## src/rtl/tl_channel_buffer.sv

```systemverilog
// TileLink A/D channel buffer: two independent FIFOs with optional flow-through and pipelined-full accept.
// Latency 1 cycle (0 with FLOW on an empty queue); in_ready drops when full unless PIPE and out_ready.

module tl_fifo #(
  parameter int W     = 8,
  parameter int DEPTH = 2,
  parameter int FLOW  = 0,
  parameter int PIPE  = 0,
  localparam int CNT_W = $clog2(DEPTH + 1),
  localparam int PTR_W = (DEPTH > 1) ? $clog2(DEPTH) : 1
) (
  input  logic             clock,
  input  logic             reset,
  input  logic             in_valid,
  output logic             in_ready,
  input  logic [W-1:0]     in_bits,
  output logic             out_valid,
  input  logic             out_ready,
  output logic [W-1:0]     out_bits,
  output logic [CNT_W-1:0] count
);
  localparam bit FLOW_B = (FLOW != 0);
  localparam bit PIPE_B = (PIPE != 0);

  logic [W-1:0]     mem [DEPTH];
  logic [PTR_W-1:0] wr_ptr, rd_ptr;
  logic             empty, full, bypass, do_push, do_pop;

  function automatic logic [PTR_W-1:0] ptr_next(input logic [PTR_W-1:0] p);
    return (p == PTR_W'(DEPTH - 1)) ? '0 : p + 1'b1;
  endfunction

  assign empty     = (count == '0);
  assign full      = (count == CNT_W'(DEPTH));
  assign in_ready  = !full || (PIPE_B && out_ready);
  assign out_valid = !empty || (FLOW_B && in_valid);
  assign out_bits  = (FLOW_B && empty) ? in_bits : mem[rd_ptr];

  // A beat that flows straight through an empty queue is never written to storage.
  assign bypass  = FLOW_B && empty && out_ready;
  assign do_push = in_valid && in_ready && !bypass;
  assign do_pop  = out_ready && !empty;

  always_ff @(posedge clock) begin
    if (do_push) mem[wr_ptr] <= in_bits;
  end

  always_ff @(posedge clock or posedge reset) begin
    if (reset) begin
      wr_ptr <= '0;
      rd_ptr <= '0;
      count  <= '0;
    end else begin
      if (do_push) wr_ptr <= ptr_next(wr_ptr);
      if (do_pop)  rd_ptr <= ptr_next(rd_ptr);
      if (do_push && !do_pop)      count <= count + 1'b1;
      else if (do_pop && !do_push) count <= count - 1'b1;
    end
  end
endmodule

module tl_channel_buffer #(
  parameter int ADDR_W  = 15,
  parameter int DATA_W  = 32,
  parameter int SRC_W   = 3,
  parameter int SIZE_W  = 2,
  parameter int A_DEPTH = 2,
  parameter int D_DEPTH = 2,
  parameter int FLOW    = 0,
  parameter int PIPE    = 0,
  localparam int A_W = 3 + 3 + SIZE_W + SRC_W + ADDR_W + DATA_W / 8 + DATA_W + 1,
  localparam int D_W = 3 + 2 + SIZE_W + SRC_W + 1 + 1 + DATA_W + 1
) (
  input  logic                           clock,
  input  logic                           reset,
  input  logic                           a_in_valid,
  output logic                           a_in_ready,
  input  logic [A_W-1:0]                 a_in_bits,
  output logic                           a_out_valid,
  input  logic                           a_out_ready,
  output logic [A_W-1:0]                 a_out_bits,
  input  logic                           d_in_valid,
  output logic                           d_in_ready,
  input  logic [D_W-1:0]                 d_in_bits,
  output logic                           d_out_valid,
  input  logic                           d_out_ready,
  output logic [D_W-1:0]                 d_out_bits,
  output logic [$clog2(A_DEPTH+1)-1:0]   a_count,
  output logic [$clog2(D_DEPTH+1)-1:0]   d_count,
  output logic                           idle
);
  tl_fifo #(.W(A_W), .DEPTH(A_DEPTH), .FLOW(FLOW), .PIPE(PIPE)) u_a_fifo (
    .clock(clock), .reset(reset),
    .in_valid(a_in_valid), .in_ready(a_in_ready), .in_bits(a_in_bits),
    .out_valid(a_out_valid), .out_ready(a_out_ready), .out_bits(a_out_bits),
    .count(a_count)
  );

  tl_fifo #(.W(D_W), .DEPTH(D_DEPTH), .FLOW(FLOW), .PIPE(PIPE)) u_d_fifo (
    .clock(clock), .reset(reset),
    .in_valid(d_in_valid), .in_ready(d_in_ready), .in_bits(d_in_bits),
    .out_valid(d_out_valid), .out_ready(d_out_ready), .out_bits(d_out_bits),
    .count(d_count)
  );

  assign idle = (a_count == '0) && (d_count == '0);
endmodule

```

## config.mk

```make
export PLATFORM = ihp-sg13g2
export DESIGN_NAME = tl_channel_buffer
export DESIGN_NICKNAME = d
export VERILOG_FILES = /design/src/rtl/tl_channel_buffer.sv
export SDC_FILE = /design/constraint.sdc
export NUM_CORES = 1
export LEC_CHECK = 0
export ABC_AREA = 1
export ABC_CLOCK_PERIOD_IN_PS = 900
export BUFFER_PORTS_ARGS = -buffer_cell sg13g2_buf_2
export CAP_MARGIN = 20
export CORE_MARGIN = 20
export CORE_UTILIZATION = 45
export DETAILED_ROUTE_END_ITERATION = 12
export HOLD_SLACK_MARGIN = 0.03
export PLACE_DENSITY = 0.71
export SLEW_MARGIN = 20
export SYNTH_ARGS = -nofsm -noshare
export SYNTH_HDL_FRONTEND = slang
export SYNTH_SLANG_ARGS = --single-unit
```

## constraint.sdc

```tcl
create_clock -name clock -period 0.9 [get_ports clock]
set_input_delay 0.135 -clock clock [delete_from_list [all_inputs] [get_ports clock]]
set_output_delay 0.135 -clock clock [all_outputs]
set_load 0.05 [all_outputs]
```

-- Yosys cells after proc, flatten, opt, wreduce, memory -nomap -nowiden
Memory sizes are Yosys's and may differ from the RTL's.
Cells that the tools add are included.
- memories: 2
- memory bits (read-only): 0
- bits in latches: 0
- register bits after elaboration: 8
- word-level logic and storage cells: 51
- output and inout port bits: 117
- RAM bits: 216
- bitwise logic cells: 0
- reduce and logical (&&, ||, !) cells: 21
- shifts and indexed selects: 0
- magnitude comparators: 0
- equal/unequal tests: 2
- divide/modulo/power cells: 0
- multiplexer cells: 12
- $add $sub $neg: 8
- $mul: 0
- memory list (memory ; depth ; width ; read ports ; clocked after memory_dff ; wr ports ; line ; source):
    u_a_fifo.mem ; 2 ; 63 ; 1 ; 0 ; 1 ; 25 ; logic [W-1:0] mem [DEPTH];
    u_d_fifo.mem ; 2 ; 45 ; 1 ; 0 ; 1 ; 25 ;
- operators with widths (cell ; count):
    1-bit logical AND ; 9
    1-bit zero test ; 8
    1-bit two-way mux ; 8
    2-bit two-way mux ; 4
    1-bit adder, second input constant ; 4
    2-bit by 1-bit adder with 2-bit output, second input constant ; 2
    2-bit == test, second input constant ; 2
    2-bit zero test ; 2
    2-bit nonzero test ; 2
    2-bit by 1-bit subtractor with 2-bit output, second input constant ; 2

-- Longest topological paths before layout
Gate-level depths: netlist of the first run.
- word-level depth: 7
- mapped depth: 7

-- By module
Synthesis of the first run repeated with hierarchy kept, for this count alone.
- cells, all modules: 1144
- area, all modules: 22442.3 um^2
- by module, submodules not included (module ; times used ; area each (um^2) ; seq. area each (um^2) ; cells an instance):
    tl_fifo at u_a_fifo ; 1 ; 13002.0 ; 6368.5 ; 659
    tl_fifo at u_d_fifo ; 1 ; 9373.2 ; 4604.9 ; 478
    tl_channel_buffer ; 1 ; 67.1 ; 0.0 ; 7

-- Least setup slack after synthesis of the first run
OpenSTA, ideal clock, no wires.
- kind: register to output
- start: register u_a_fifo.count[1]
- end: output port idle
- data arrival time: 1.104 ns
- path slack: -0.339 ns
- path buffers: 0
- stages on the path, launching flop included: 4
- path through: dfrbpq_1 inv_1 nand2_1 nor2_1
- cells in the longest elaborated chain, start to end: 2
- RTL lines (what ; line ; source):
    start, declared ; 20 ; output logic [CNT_W-1:0] count
    start signal, assigned ; 56 ; if (do_push && !do_pop) count <= count + 1'b1;
    start signal, assigned ; 57 ; else if (do_pop && !do_push) count <= count - 1'b1;
    2-bit zero test ; 106 ; assign idle = (a_count == '0) && (d_count == '0);
    1-bit logical AND ; 106 ;
    end, declared ; 90 ; output logic idle
No other way between the ends.

-- Final worst setup path of the first run
- start: register u_a_fifo.rd_ptr
- end: output port a_out_bits[32]
- cells in the longest elaborated chain, start to end: 1
- RTL lines (what ; line ; source):
    start, declared ; 26 ; logic [PTR_W-1:0] wr_ptr, rd_ptr;
    start signal, assigned ; 55 ; if (do_pop) rd_ptr <= ptr_next(rd_ptr);
    memory read 2 x 63 bit ; n/a ;
    end, declared ; 81 ; output logic [A_W-1:0] a_out_bits,
No other way between the ends.

==> impl_metrics.py, run 1 <==
metrics = {
    "outcome": {
        "result_of_the_run": "finished, violations left",
        "violated_checks": "setup timing",
    },
    "timing": {
        "tns_ns": -35.11,
        "timing.max_slew.rel_slack_pct": 89.4,
        "tightestPinTransition_ns": 0.266,
        "hold_violations": 0,
        "setup_slack_ns": -0.296,
        "max_clock_freq_mhz": 836,
        "period_minus_slack_ns": 1.20,
        "finalCritPeriodShare_pct": 133,
        "drv_fanout": 0,
        "finalMaxSlewViolations": 0,
        "timing.final.setup_violations": 328,
        "timing.clock.skew_ns": 0.00617,
        "grt_setup_unrepaired": "yes",
    },
    "clock_tree": {
        "cts_tree": "done",
        "cts_sinks": 224,
        "clk_path_buf_depth": 3,
        "worst_skew_pair.late_latency_ns": 0.30,
        "cts.root.buffer_cell": "sg13g2_buf_8",
        "clk_pin_slew_worst_paths_ns": 0.03,
        "cts_buffers": 33,
        "cts_max_level": 2,
    },
    "hold_path": {
        "hp-class": "input pin to flip-flop",
        "hold_path.startpoint": "d_in_bits[9]",
    },
    "critical_path": {
        "timing.critical_path.arrival_ns": 1.06,
        "cpLargestDelayFamily": "buffers and inverters",
        "worstPathMaxFanout": 8,
        "worst_path_largest_cell_delay_ns": 0.21,
        "rrSetupSlack_ns": -0.11,
        "path_buf_inv": 4,
        "worst_setup_path_startpoint": "u_a_fifo.rd_ptr",
        "critPathSlowestCell": "sg13g2_dfrbpq_2",
        "critPathLaunchType": "flip-flop",
        "worstSetupEndpointType": "output port",
        "path_cells": "buf_16, buf_16, buf_16, mux2_2, buf_8",
        "crit_path_frequent_cell": "sg13g2_buf_16",
        "r2r_start": "u_d_fifo.count[0]",
        "crit_path_class": "flip-flop to output port",
        "cp_data_required_time_ns": 0.76,
    },
    "synth": {
        "synth_top_area_cell": "sg13g2_dfrbpq_1",
        "syn_inst": 1138,
        "netlist_top_cells_area": "sg13g2_dfrbpq_1 (51%), sg13g2_nand2_2 (13%), sg13g2_nand4_1 (11%)",
        "flip_flop_and_latch_count_after_synthesis": 224,
        "warning_count_from_the_yosys_run": 1,
        "synth_cell_type_count": 21,
        "post-synth-top-area-fraction_pct": 50.9,
        "synth.cell_area_mm2": 0.0216,
        "postSynthAreaPerCell_um2": 18.9,
        "proportion_of_synthesized_chip_area_in_sequential_cells_pct": 50.9,
    },
    "floorplanning": {
        "initial_utilization_pct": 45.8,
        "area_of_the_core_mm2": 0.0471,
        "io_pins": 231,
        "std_cell_rows": 57,
        "die-area_mm2": 0.0670,
        "taps": 0,
        "floorplan.die.height_um": 259,
        "floorplan.die.width_um": 259,
    },
    "global_routing": {
        "grt_start_max_net_pins": 9,
        "number_of_antenna_violations_at_the_first_check_in_global_routing": 0,
        "grt_pass1_wl_um": 77900,
        "first_global_vias": 10900,
        "grtUsageTotal_pct": 9.96,
        "globalRouteOverflowTotal": 0,
    },
    "routing": {
        "detail_route.vias_per_cell": 5.69,
        "highest_layer": "Metal4",
        "drt_iter0_markers": 578,
        "avgRoutedWirePerCell_um": 29.1,
        "wl_metal3_um": 20500,
        "routed_wirelength_um": 53900,
        "routedLengthmetal2_um": 31200,
        "detail-route-antenna-nets": 0,
        "wl_metal4_um": 2230,
        "route.detailed.drc": 0,
        "routed-via-count": 10500,
        "detail_route.first_pass.iterations": 5,
    },
    "placement": {
        "routabilityCongestion": 0.536,
        "place_worst_setup_slack_ns": -0.289,
        "buffer_ports.inserted": 230,
        "hpwl_um": 36400,
        "post-place-cells": 1668,
    },
    "power": {
        "fin_total_pwr_w": 0.0598,
        "peakVddDrop_v": 0.0244,
        "power_per_cell_area_mw_per_mm2": 1760,
        "leakagePower_nw": 1230,
    },
    "run": {
        "max_cap_viol_count": 0,
    },
    "layout": {
        "stdcell_count": 1854,
        "layout-area-overhead-vs-synth_pct": 58.0,
        "layout-drive-gt1-share_pct": 48.1,
        "num-nets-final": 1970,
        "num_antenna_cells": 0,
    },
}
## cell usage after synthesis
cell / count
sg13g2_nand2_2: 249
sg13g2_dfrbpq_1: 224
sg13g2_nand4_1: 216
sg13g2_nand2_1: 201
sg13g2_mux2_1: 108
sg13g2_buf_2: 57
sg13g2_buf_8: 22
sg13g2_buf_4: 15
sg13g2_buf_16: 12
sg13g2_nand3_1: 7
sg13g2_inv_1: 6
sg13g2_nor2b_1: 5
sg13g2_buf_1: 4
sg13g2_o21ai_1: 3
sg13g2_inv_8: 2
sg13g2_xnor2_1: 2
sg13g2_a21oi_1: 1
sg13g2_inv_2: 1
sg13g2_inv_4: 1
sg13g2_nor2_1: 1
sg13g2_tiehi: 1
## path summary, 6_finish.rpt
kind / endpoint / cells after the start
max in group asynchronous: u_a_fifo.count[1] / 2
min in group asynchronous: u_d_fifo.count[0] / 2
worst min register to register: u_a_fifo.mem[1][32] / 2
worst min-delay path: u_d_fifo.mem[1][9] / 3
worst max register to register: u_d_fifo.mem[1][2] / 9
worst max-delay path: a_out_bits[32] / 5
## cell type report
type,count,area (um^2)
sequential,224,11000
clock buffer,33,1390
fill,1806,13000
tie,216,1570
multi-input combinational,793,9250
timing repair buffer,578,10800
inverter,10,98.0
## cells in the final DEF (no fill, tap or decap), drive strengths merged
cell type / n
dlygate4sd3: 108
nand2: 450
o21ai: 3
xnor2: 2
nor2b: 5
nand4: 216
nand3: 7
mux2: 108
nor2: 1
a21oi: 1
inv: 10
tiehi: 216
dfrbpq: 224
buf: 503
## power breakdown
part,internal (W),switching (W)
clock,0.00490,0.00287
combinational,0.0154,0.0146
sequential,0.0199,0.00216
## what timing repair did
action / CTS / global route
setup endpoints to repair: 266 / 334
hold buffers: 104 / 4
setup buffers: 32 / 18
pin swaps: 26 / 28
endpoints found under the hold margin: 195 / 6
gates resized for setup: 372 / 244
## worst reg2reg max path: cells and delay by family, from the launching register on
kind / cells / stage delay (ns)
AND/OR/NAND/NOR: 3 / 0.31
buffers and inverters: 6 / 0.40
flip-flops: 1 / 0.19
## registers in the layout (all words and copies together), names as in the netlist
register,flops
u_d_fifo.wr_ptr,1
u_a_fifo.wr_ptr,1
u_d_fifo.rd_ptr,1
u_a_fifo.rd_ptr,1
u_a_fifo.mem,126
u_a_fifo.count,2
u_d_fifo.count,2
u_d_fifo.mem,90
## logic make-up after synthesis
group | synth area share (%)
and+or+nand+nor | 30.8
DFF | 50.9
buffers and inverters | 8.88
muxes | 9.09
AOI/OAI and AO/OA | 0.168
xor gates and xnor gates | 0.135
other | 0.0337
## per-stage QoR
step | hold WS (ns) | util (%) | cell area, um^2
5_1_grt | 0.0271 | 72.4 | 34100
4_1_cts | 0.0318 | 68.5 | 32200
3_5_place_dp | 0.278 | 55.0 | 25900
2_1_floorplan | 0.247 | - | 23100
6_report | 0.0483 | 72.4 | 34100
3_3_place_gp | 0.275 | 55.0 | 25900
## per-layer routing
layer / up-vias / GRT usage (%)
Metal5: - / 0
Metal4: 0 / 0.430
Metal3: 319 / 14.3
Metal2: 4881 / 26.4
Metal1: 5348 / -
No activity file was read; power rests on OpenSTA's default activity.
==> run 2: changes to the inputs <==
--- a/config.mk
+++ b/config.mk
@@ -9,11 +9,13 @@
 export ABC_CLOCK_PERIOD_IN_PS = 900
 export BUFFER_PORTS_ARGS = -buffer_cell sg13g2_buf_2
 export CAP_MARGIN = 20
+export CORE_ASPECT_RATIO = 0.8
 export CORE_MARGIN = 20
 export CORE_UTILIZATION = 45
 export DETAILED_ROUTE_END_ITERATION = 12
 export HOLD_SLACK_MARGIN = 0.03
 export PLACE_DENSITY = 0.71
+export SETUP_SLACK_MARGIN = 0.4
 export SLEW_MARGIN = 20
 export SYNTH_ARGS = -nofsm -noshare
 export SYNTH_HDL_FRONTEND = slang
==> impl_metrics.py, run 2 (synthesis results as in run 1) <==
metrics = {
    "outcome": {
        "result_of_the_run": "finished, violations left",
        "violated_checks": "setup timing",
    },
    "routing": {
        "routedLengthmetal2_um": 27400,
        "routed-via-count": 9774,
        "wl_metal4_um": 998,
        "detail_route.first_pass.iterations": 4,
        "drt_iter0_markers": 545,
        "detail_route.vias_per_cell": 5.57,
        "avgRoutedWirePerCell_um": 27.5,
        "routed_wirelength_um": 48300,
        "highest_layer": "Metal4",
        "wl_metal3_um": 19800,
        "detail-route-antenna-nets": 0,
        "route.detailed.drc": 0,
    },
    "floorplanning": {
        "floorplan.die.height_um": 236,
        "floorplan.die.width_um": 285,
        "io_pins": 231,
        "initial_utilization_pct": 45.8,
        "die-area_mm2": 0.0671,
        "taps": 0,
        "area_of_the_core_mm2": 0.0471,
        "std_cell_rows": 51,
    },
    "power": {
        "internal_power_w": 0.0397,
        "portion_of_total_power_attributed_to_the_clock_network_pct": 13.2,
        "switching_share_pct": 32.5,
        "leakagePower_nw": 1290,
        "fin_total_pwr_w": 0.0588,
        "peakVddDrop_v": 0.0197,
        "power_per_cell_area_mw_per_mm2": 1830,
        "power.combinational.fraction_pct": 49.3,
        "power.sequential.fraction_pct": 37.5,
        "p_sw_w": 0.0191,
    },
    "critical_path": {
        "r2r_start": "u_d_fifo.count[0]",
        "crit_path_class": "flip-flop to output port",
        "reg2reg_to": "u_d_fifo.mem[1][37]",
        "cp_data_required_time_ns": 0.76,
        "timing_endpoint_of_the_critical_path": "a_out_bits[57]",
        "worst_path_largest_cell_delay_ns": 0.20,
        "path_cells": "buf_2, buf_8, mux2_2, buf_4",
        "worstPathMaxFanout": 8,
        "rr_worst_depth": 10,
        "rrSetupSlack_ns": -0.11,
        "worst_setup_path_startpoint": "u_a_fifo.rd_ptr",
        "critPathLaunchType": "flip-flop",
        "worstSetupEndpointType": "output port",
        "critPathSlowestCell": "sg13g2_dfrbpq_2",
        "timing.critical_path.arrival_ns": 1.02,
    },
    "timing": {
        "period_minus_slack_ns": 1.15,
        "timing.final.setup_violations": 331,
        "grt_setup_unrepaired": "yes",
        "finalMaxSlewViolations": 0,
        "tightestPinTransition_ns": 0.242,
        "setup_slack_ns": -0.251,
        "max_clock_freq_mhz": 869,
        "timing.clock.skew_ns": 0.00539,
        "fin_hold_ws_ns": 0.0220,
        "tns_ns": -35.95,
        "drv_fanout": 0,
        "timing.max_slew.rel_slack_pct": 90.4,
        "finalCritPeriodShare_pct": 128,
        "hold_violations": 0,
    },
    "placement": {
        "buffer_ports.inserted": 230,
        "place_worst_setup_slack_ns": -0.116,
        "hpwl_um": 36000,
        "routabilityCongestion": 0.543,
    },
    "layout": {
        "registers.top_by_ff_count": "u_a_fifo.mem",
        "layout-drive-gt1-share_pct": 56.3,
        "num_antenna_cells": 0,
        "num-nets-final": 1872,
        "layout_top_registers": "u_a_fifo.mem (126), u_d_fifo.mem (90)",
        "flip_flop_count_of_the_largest_register_all_copies_and_words_added": 126,
        "layout-area-overhead-vs-synth_pct": 48.8,
        "final_util_pct": 68.1,
        "most-common-layout-cells": "sg13g2_nand2_2 (421), sg13g2_dfrbpq_1 (218), sg13g2_nand4_1 (216), sg13g2_tiehi (216), sg13g2_buf_2 (159)",
        "final_common_cell": "sg13g2_nand2_2",
    },
    "clock_tree": {
        "clk_path_buf_depth": 3,
        "cts_sinks": 224,
        "cts_tree": "done",
        "cts.root.buffer_cell": "sg13g2_buf_8",
        "cts_max_level": 2,
        "worst_skew_pair.late_latency_ns": 0.30,
        "clk_pin_slew_worst_paths_ns": 0.03,
        "cts_buffers": 33,
    },
    "hold_path": {
        "hp-class": "input pin to flip-flop",
    },
    "global_routing": {
        "grt_start_max_net_pins": 9,
        "grtUsageTotal_pct": 9.23,
        "number_of_antenna_violations_at_the_first_check_in_global_routing": 0,
        "globalRouteOverflowTotal": 0,
        "grt_pass1_wl_um": 73100,
        "first_global_vias": 10300,
    },
    "run": {
        "max_cap_viol_count": 0,
    },
}
## run 2: layout make-up
class                      count  area, um^2
tie                          216        1570
multi-input combinational    793        9490
clock buffer                  33        1390
inverter                      10         111
fill                        2097       15000
sequential                   224       11000
timing repair buffer         480        8530
## run 2: worst min path at each step
stage	end	depth (start not counted)	startpoint
global route	u_a_fifo.mem[1][1]	3	a_in_bits[1]
finish	u_a_fifo.mem[1][1]	3	a_in_bits[1]
floorplan	u_d_fifo.rd_ptr	2	d_out_ready
detailed placement	u_d_fifo.mem[1][44]	2	u_d_fifo.mem[1][44]
CTS	u_d_fifo.mem[1][8]	3	d_in_bits[8]
global placement	u_d_fifo.mem[1][44]	2	u_d_fifo.mem[1][44]
## run 2: critical path: cells and delay by family, from the launching register on
| kind | cells | cell delay, ns |
|---|---|---|
| buf+inv | 3 | 0.32 |
| flops | 1 | 0.20 |
| mux | 1 | 0.18 |
## run 2: routing by layer
layer   track usage, %  up-vias
Metal1               -     5153
Metal2            24.1     4455
Metal3            13.8      166
Metal4           0.229        0
Metal5               0        -
## run 2: per-stage QoR
stage                     area (um^2)  instances
after CTS                       31500       1739
final                           32100       1756
after floorplan                 24300       1353
after global routing            32100       1756
after detailed placement        26400       1677
after global placement          26400       1672
## run 2: repair_timing
| action | 4_1_cts | 5_1_grt |
|---|---|---|
| hold endpoints to repair | 205 | 186 |
| pin swaps | 13 | 11 |
| resized for setup | 392 | 75 |
| setup endpoints to repair | 341 | 341 |
| setup buffers | 29 | 17 |
## run 2: power by group through the flow
stage | Sequential, W | Combinational (W) | Clock, W
after floorplan | 0.0215 | 0.0174 | 0
after global placement | 0.0220 | 0.0218 | 0
after detailed placement | 0.0221 | 0.0221 | 0
after CTS | 0.0220 | 0.0283 | 0.00786
after global routing | 0.0224 | 0.0306 | 0.00820
final | 0.0221 | 0.0290 | 0.00776
==> run 3: changes to the inputs <==
--- a/config.mk
+++ b/config.mk
@@ -15,7 +15,8 @@
 export DETAILED_ROUTE_END_ITERATION = 12
 export HOLD_SLACK_MARGIN = 0.03
 export PLACE_DENSITY = 0.71
-export SETUP_SLACK_MARGIN = 0.4
+export SETUP_SLACK_MARGIN = 0.3
+export SKIP_LAST_GASP = 1
 export SLEW_MARGIN = 20
 export SYNTH_ARGS = -nofsm -noshare
 export SYNTH_HDL_FRONTEND = slang
==> impl_metrics.py, run 3 (synthesis results as in run 1) <==
metrics = {
    "outcome": {
        "result_of_the_run": "finished, violations left",
        "violated_checks": "setup timing",
    },
    "routing": {
        "detail-route-antenna-nets": 0,
        "routed-via-count": 10600,
        "drt_iter0_markers": 609,
        "detail_route.vias_per_cell": 5.66,
        "routedLengthmetal2_um": 30000,
        "avgRoutedWirePerCell_um": 28.2,
        "detail_route.first_pass.iterations": 5,
        "wl_metal4_um": 2120,
        "wl_metal3_um": 20600,
        "route.detailed.drc": 0,
        "highest_layer": "Metal5",
        "routed_wirelength_um": 52800,
    },
    "global_routing": {
        "grtUsageTotal_pct": 9.73,
        "grt_start_max_net_pins": 9,
        "number_of_antenna_violations_at_the_first_check_in_global_routing": 0,
        "grt_pass1_wl_um": 77100,
        "first_global_vias": 10800,
        "globalRouteOverflowTotal": 0,
    },
    "clock_tree": {
        "cts_sinks": 224,
        "worst_skew_pair.late_latency_ns": 0.30,
        "clk_pin_slew_worst_paths_ns": 0.03,
        "cts_max_level": 2,
        "cts_buffers": 33,
        "clk_path_buf_depth": 3,
        "cts_tree": "done",
        "cts.root.buffer_cell": "sg13g2_buf_8",
    },
    "layout": {
        "final_util_pct": 72.9,
        "num-nets-final": 1989,
        "most-common-layout-cells": "sg13g2_nand2_2 (421), sg13g2_dfrbpq_1 (218), sg13g2_nand4_1 (216), sg13g2_tiehi (216), sg13g2_buf_2 (158)",
        "final_common_cell": "sg13g2_nand2_2",
        "num_antenna_cells": 0,
        "flip_flop_count_of_the_largest_register_all_copies_and_words_added": 126,
        "layout-area-overhead-vs-synth_pct": 59.2,
        "layout_top_registers": "u_a_fifo.mem (126), u_d_fifo.mem (90)",
        "layout-drive-gt1-share_pct": 52.7,
        "stdcell_count": 1873,
        "registers.top_by_ff_count": "u_a_fifo.mem",
    },
    "hold_path": {
        "min_path_cells": 3,
        "hp-class": "input pin to flip-flop",
    },
    "power": {
        "fin_total_pwr_w": 0.0610,
        "power_per_cell_area_mw_per_mm2": 1780,
        "leakagePower_nw": 1220,
        "peakVddDrop_v": 0.0191,
    },
    "floorplanning": {
        "area_of_the_core_mm2": 0.0471,
        "std_cell_rows": 51,
        "initial_utilization_pct": 45.8,
        "floorplan.die.height_um": 236,
        "floorplan.die.width_um": 285,
        "taps": 0,
        "io_pins": 231,
        "die-area_mm2": 0.0671,
    },
    "timing": {
        "period_minus_slack_ns": 1.16,
        "setup_slack_ns": -0.259,
        "tightestPinTransition_ns": 0.246,
        "timing.clock.skew_ns": 0.00546,
        "fin_hold_ws_ns": 0.0438,
        "finalMaxSlewViolations": 0,
        "timing.max_slew.rel_slack_pct": 90.2,
        "hold_violations": 0,
        "tns_ns": -41.89,
        "finalCritPeriodShare_pct": 129,
        "drv_fanout": 0,
        "timing.final.setup_violations": 335,
        "max_clock_freq_mhz": 863,
        "grt_setup_unrepaired": "yes",
    },
    "critical_path": {
        "worstSetupEndpointType": "output port",
        "worst_path_largest_cell_delay_ns": 0.21,
        "path_cells": "buf_2, buf_8, mux2_2, buf_4",
        "rr_worst_depth": 10,
        "critPathSlowestCell": "sg13g2_dfrbpq_2",
        "timing.critical_path.arrival_ns": 1.02,
        "cp_data_required_time_ns": 0.76,
        "crit_path_class": "flip-flop to output port",
        "worstPathMaxFanout": 8,
        "critPathLaunchType": "flip-flop",
    },
    "placement": {
        "buffer_ports.inserted": 230,
        "routabilityCongestion": 0.543,
        "hpwl_um": 36000,
        "post-place-cells": 1677,
    },
    "run": {
        "max_cap_viol_count": 0,
    },
}
run 3: cell types whose count changed in the layout (fill, tap and decap cells not counted), sizes merged:
cell,delta
dlygate4sd3,+110
buf,+7
run 3: layout make-up:
| type | instances | area (um^2) |
|---|---|---|
| tie | 216 | 1570 |
| timing repair buffer | 597 | 10800 |
| fill | 1859 | 12800 |
| clock buffer | 33 | 1390 |
| sequential | 224 | 11000 |
| inverter | 10 | 111 |
| multi-input combinational | 793 | 9490 |
run 3: final timing paths:
| check | slack [ns] | end | startpoint |
|---|---|---|---|
| max reg2reg | -0.13 | u_d_fifo.mem[0][28] | u_d_fifo.count[0] |
| max in group asynchronous | 0.61 | u_d_fifo.count[1] | reset |
| max | -0.26 | a_out_bits[57] | u_a_fifo.rd_ptr |
| min reg2reg | 0.28 | u_d_fifo.mem[0][33] | u_d_fifo.mem[0][33] |
| min | 0.04 | u_a_fifo.mem[0][56] | a_in_bits[56] |
| min in group asynchronous | 0.27 | u_d_fifo.rd_ptr | reset |
run 3: per-stage QoR:
step	instance area, um^2	worst slack, ns
4_1_cts	33100	-0.286
5_1_grt	34300	-0.325
3_5_place_dp	26400	-0.116
2_1_floorplan	24300	0.00398
3_3_place_gp	26400	-0.0178
6_report	34300	-0.259
run 3: metal layers:
| metal | vias up | GRT usage, % |
|---|---|---|
| Metal2 | 4887 | 26.1 |
| Metal1 | 5374 | - |
| Metal4 | 6 | 0.183 |
| Metal3 | 326 | 14.0 |
| Metal5 | - | 0 |
run 3: what timing repair did:
action,4_1_cts,5_1_grt
setup endpoints to repair,341,341
setup buffers,29,24
resized for setup,379,125
hold buffers,107,3
pin swaps,13,8
endpoints found under the hold margin,205,3
run 3: power by group:
group          total [W]  internal [W]  switching [W]
Sequential        0.0221        0.0199        0.00225
Clock            0.00778       0.00490        0.00288
Combinational     0.0311        0.0164         0.0146
Total             0.0610        0.0412         0.0198
run 3: critical path, delay by kind of cell (launching register included):
kind / cells / cell delay (ns)
flip-flops: 1 / 0.21
multiplexers: 1 / 0.18
buffers and inverters: 3 / 0.32
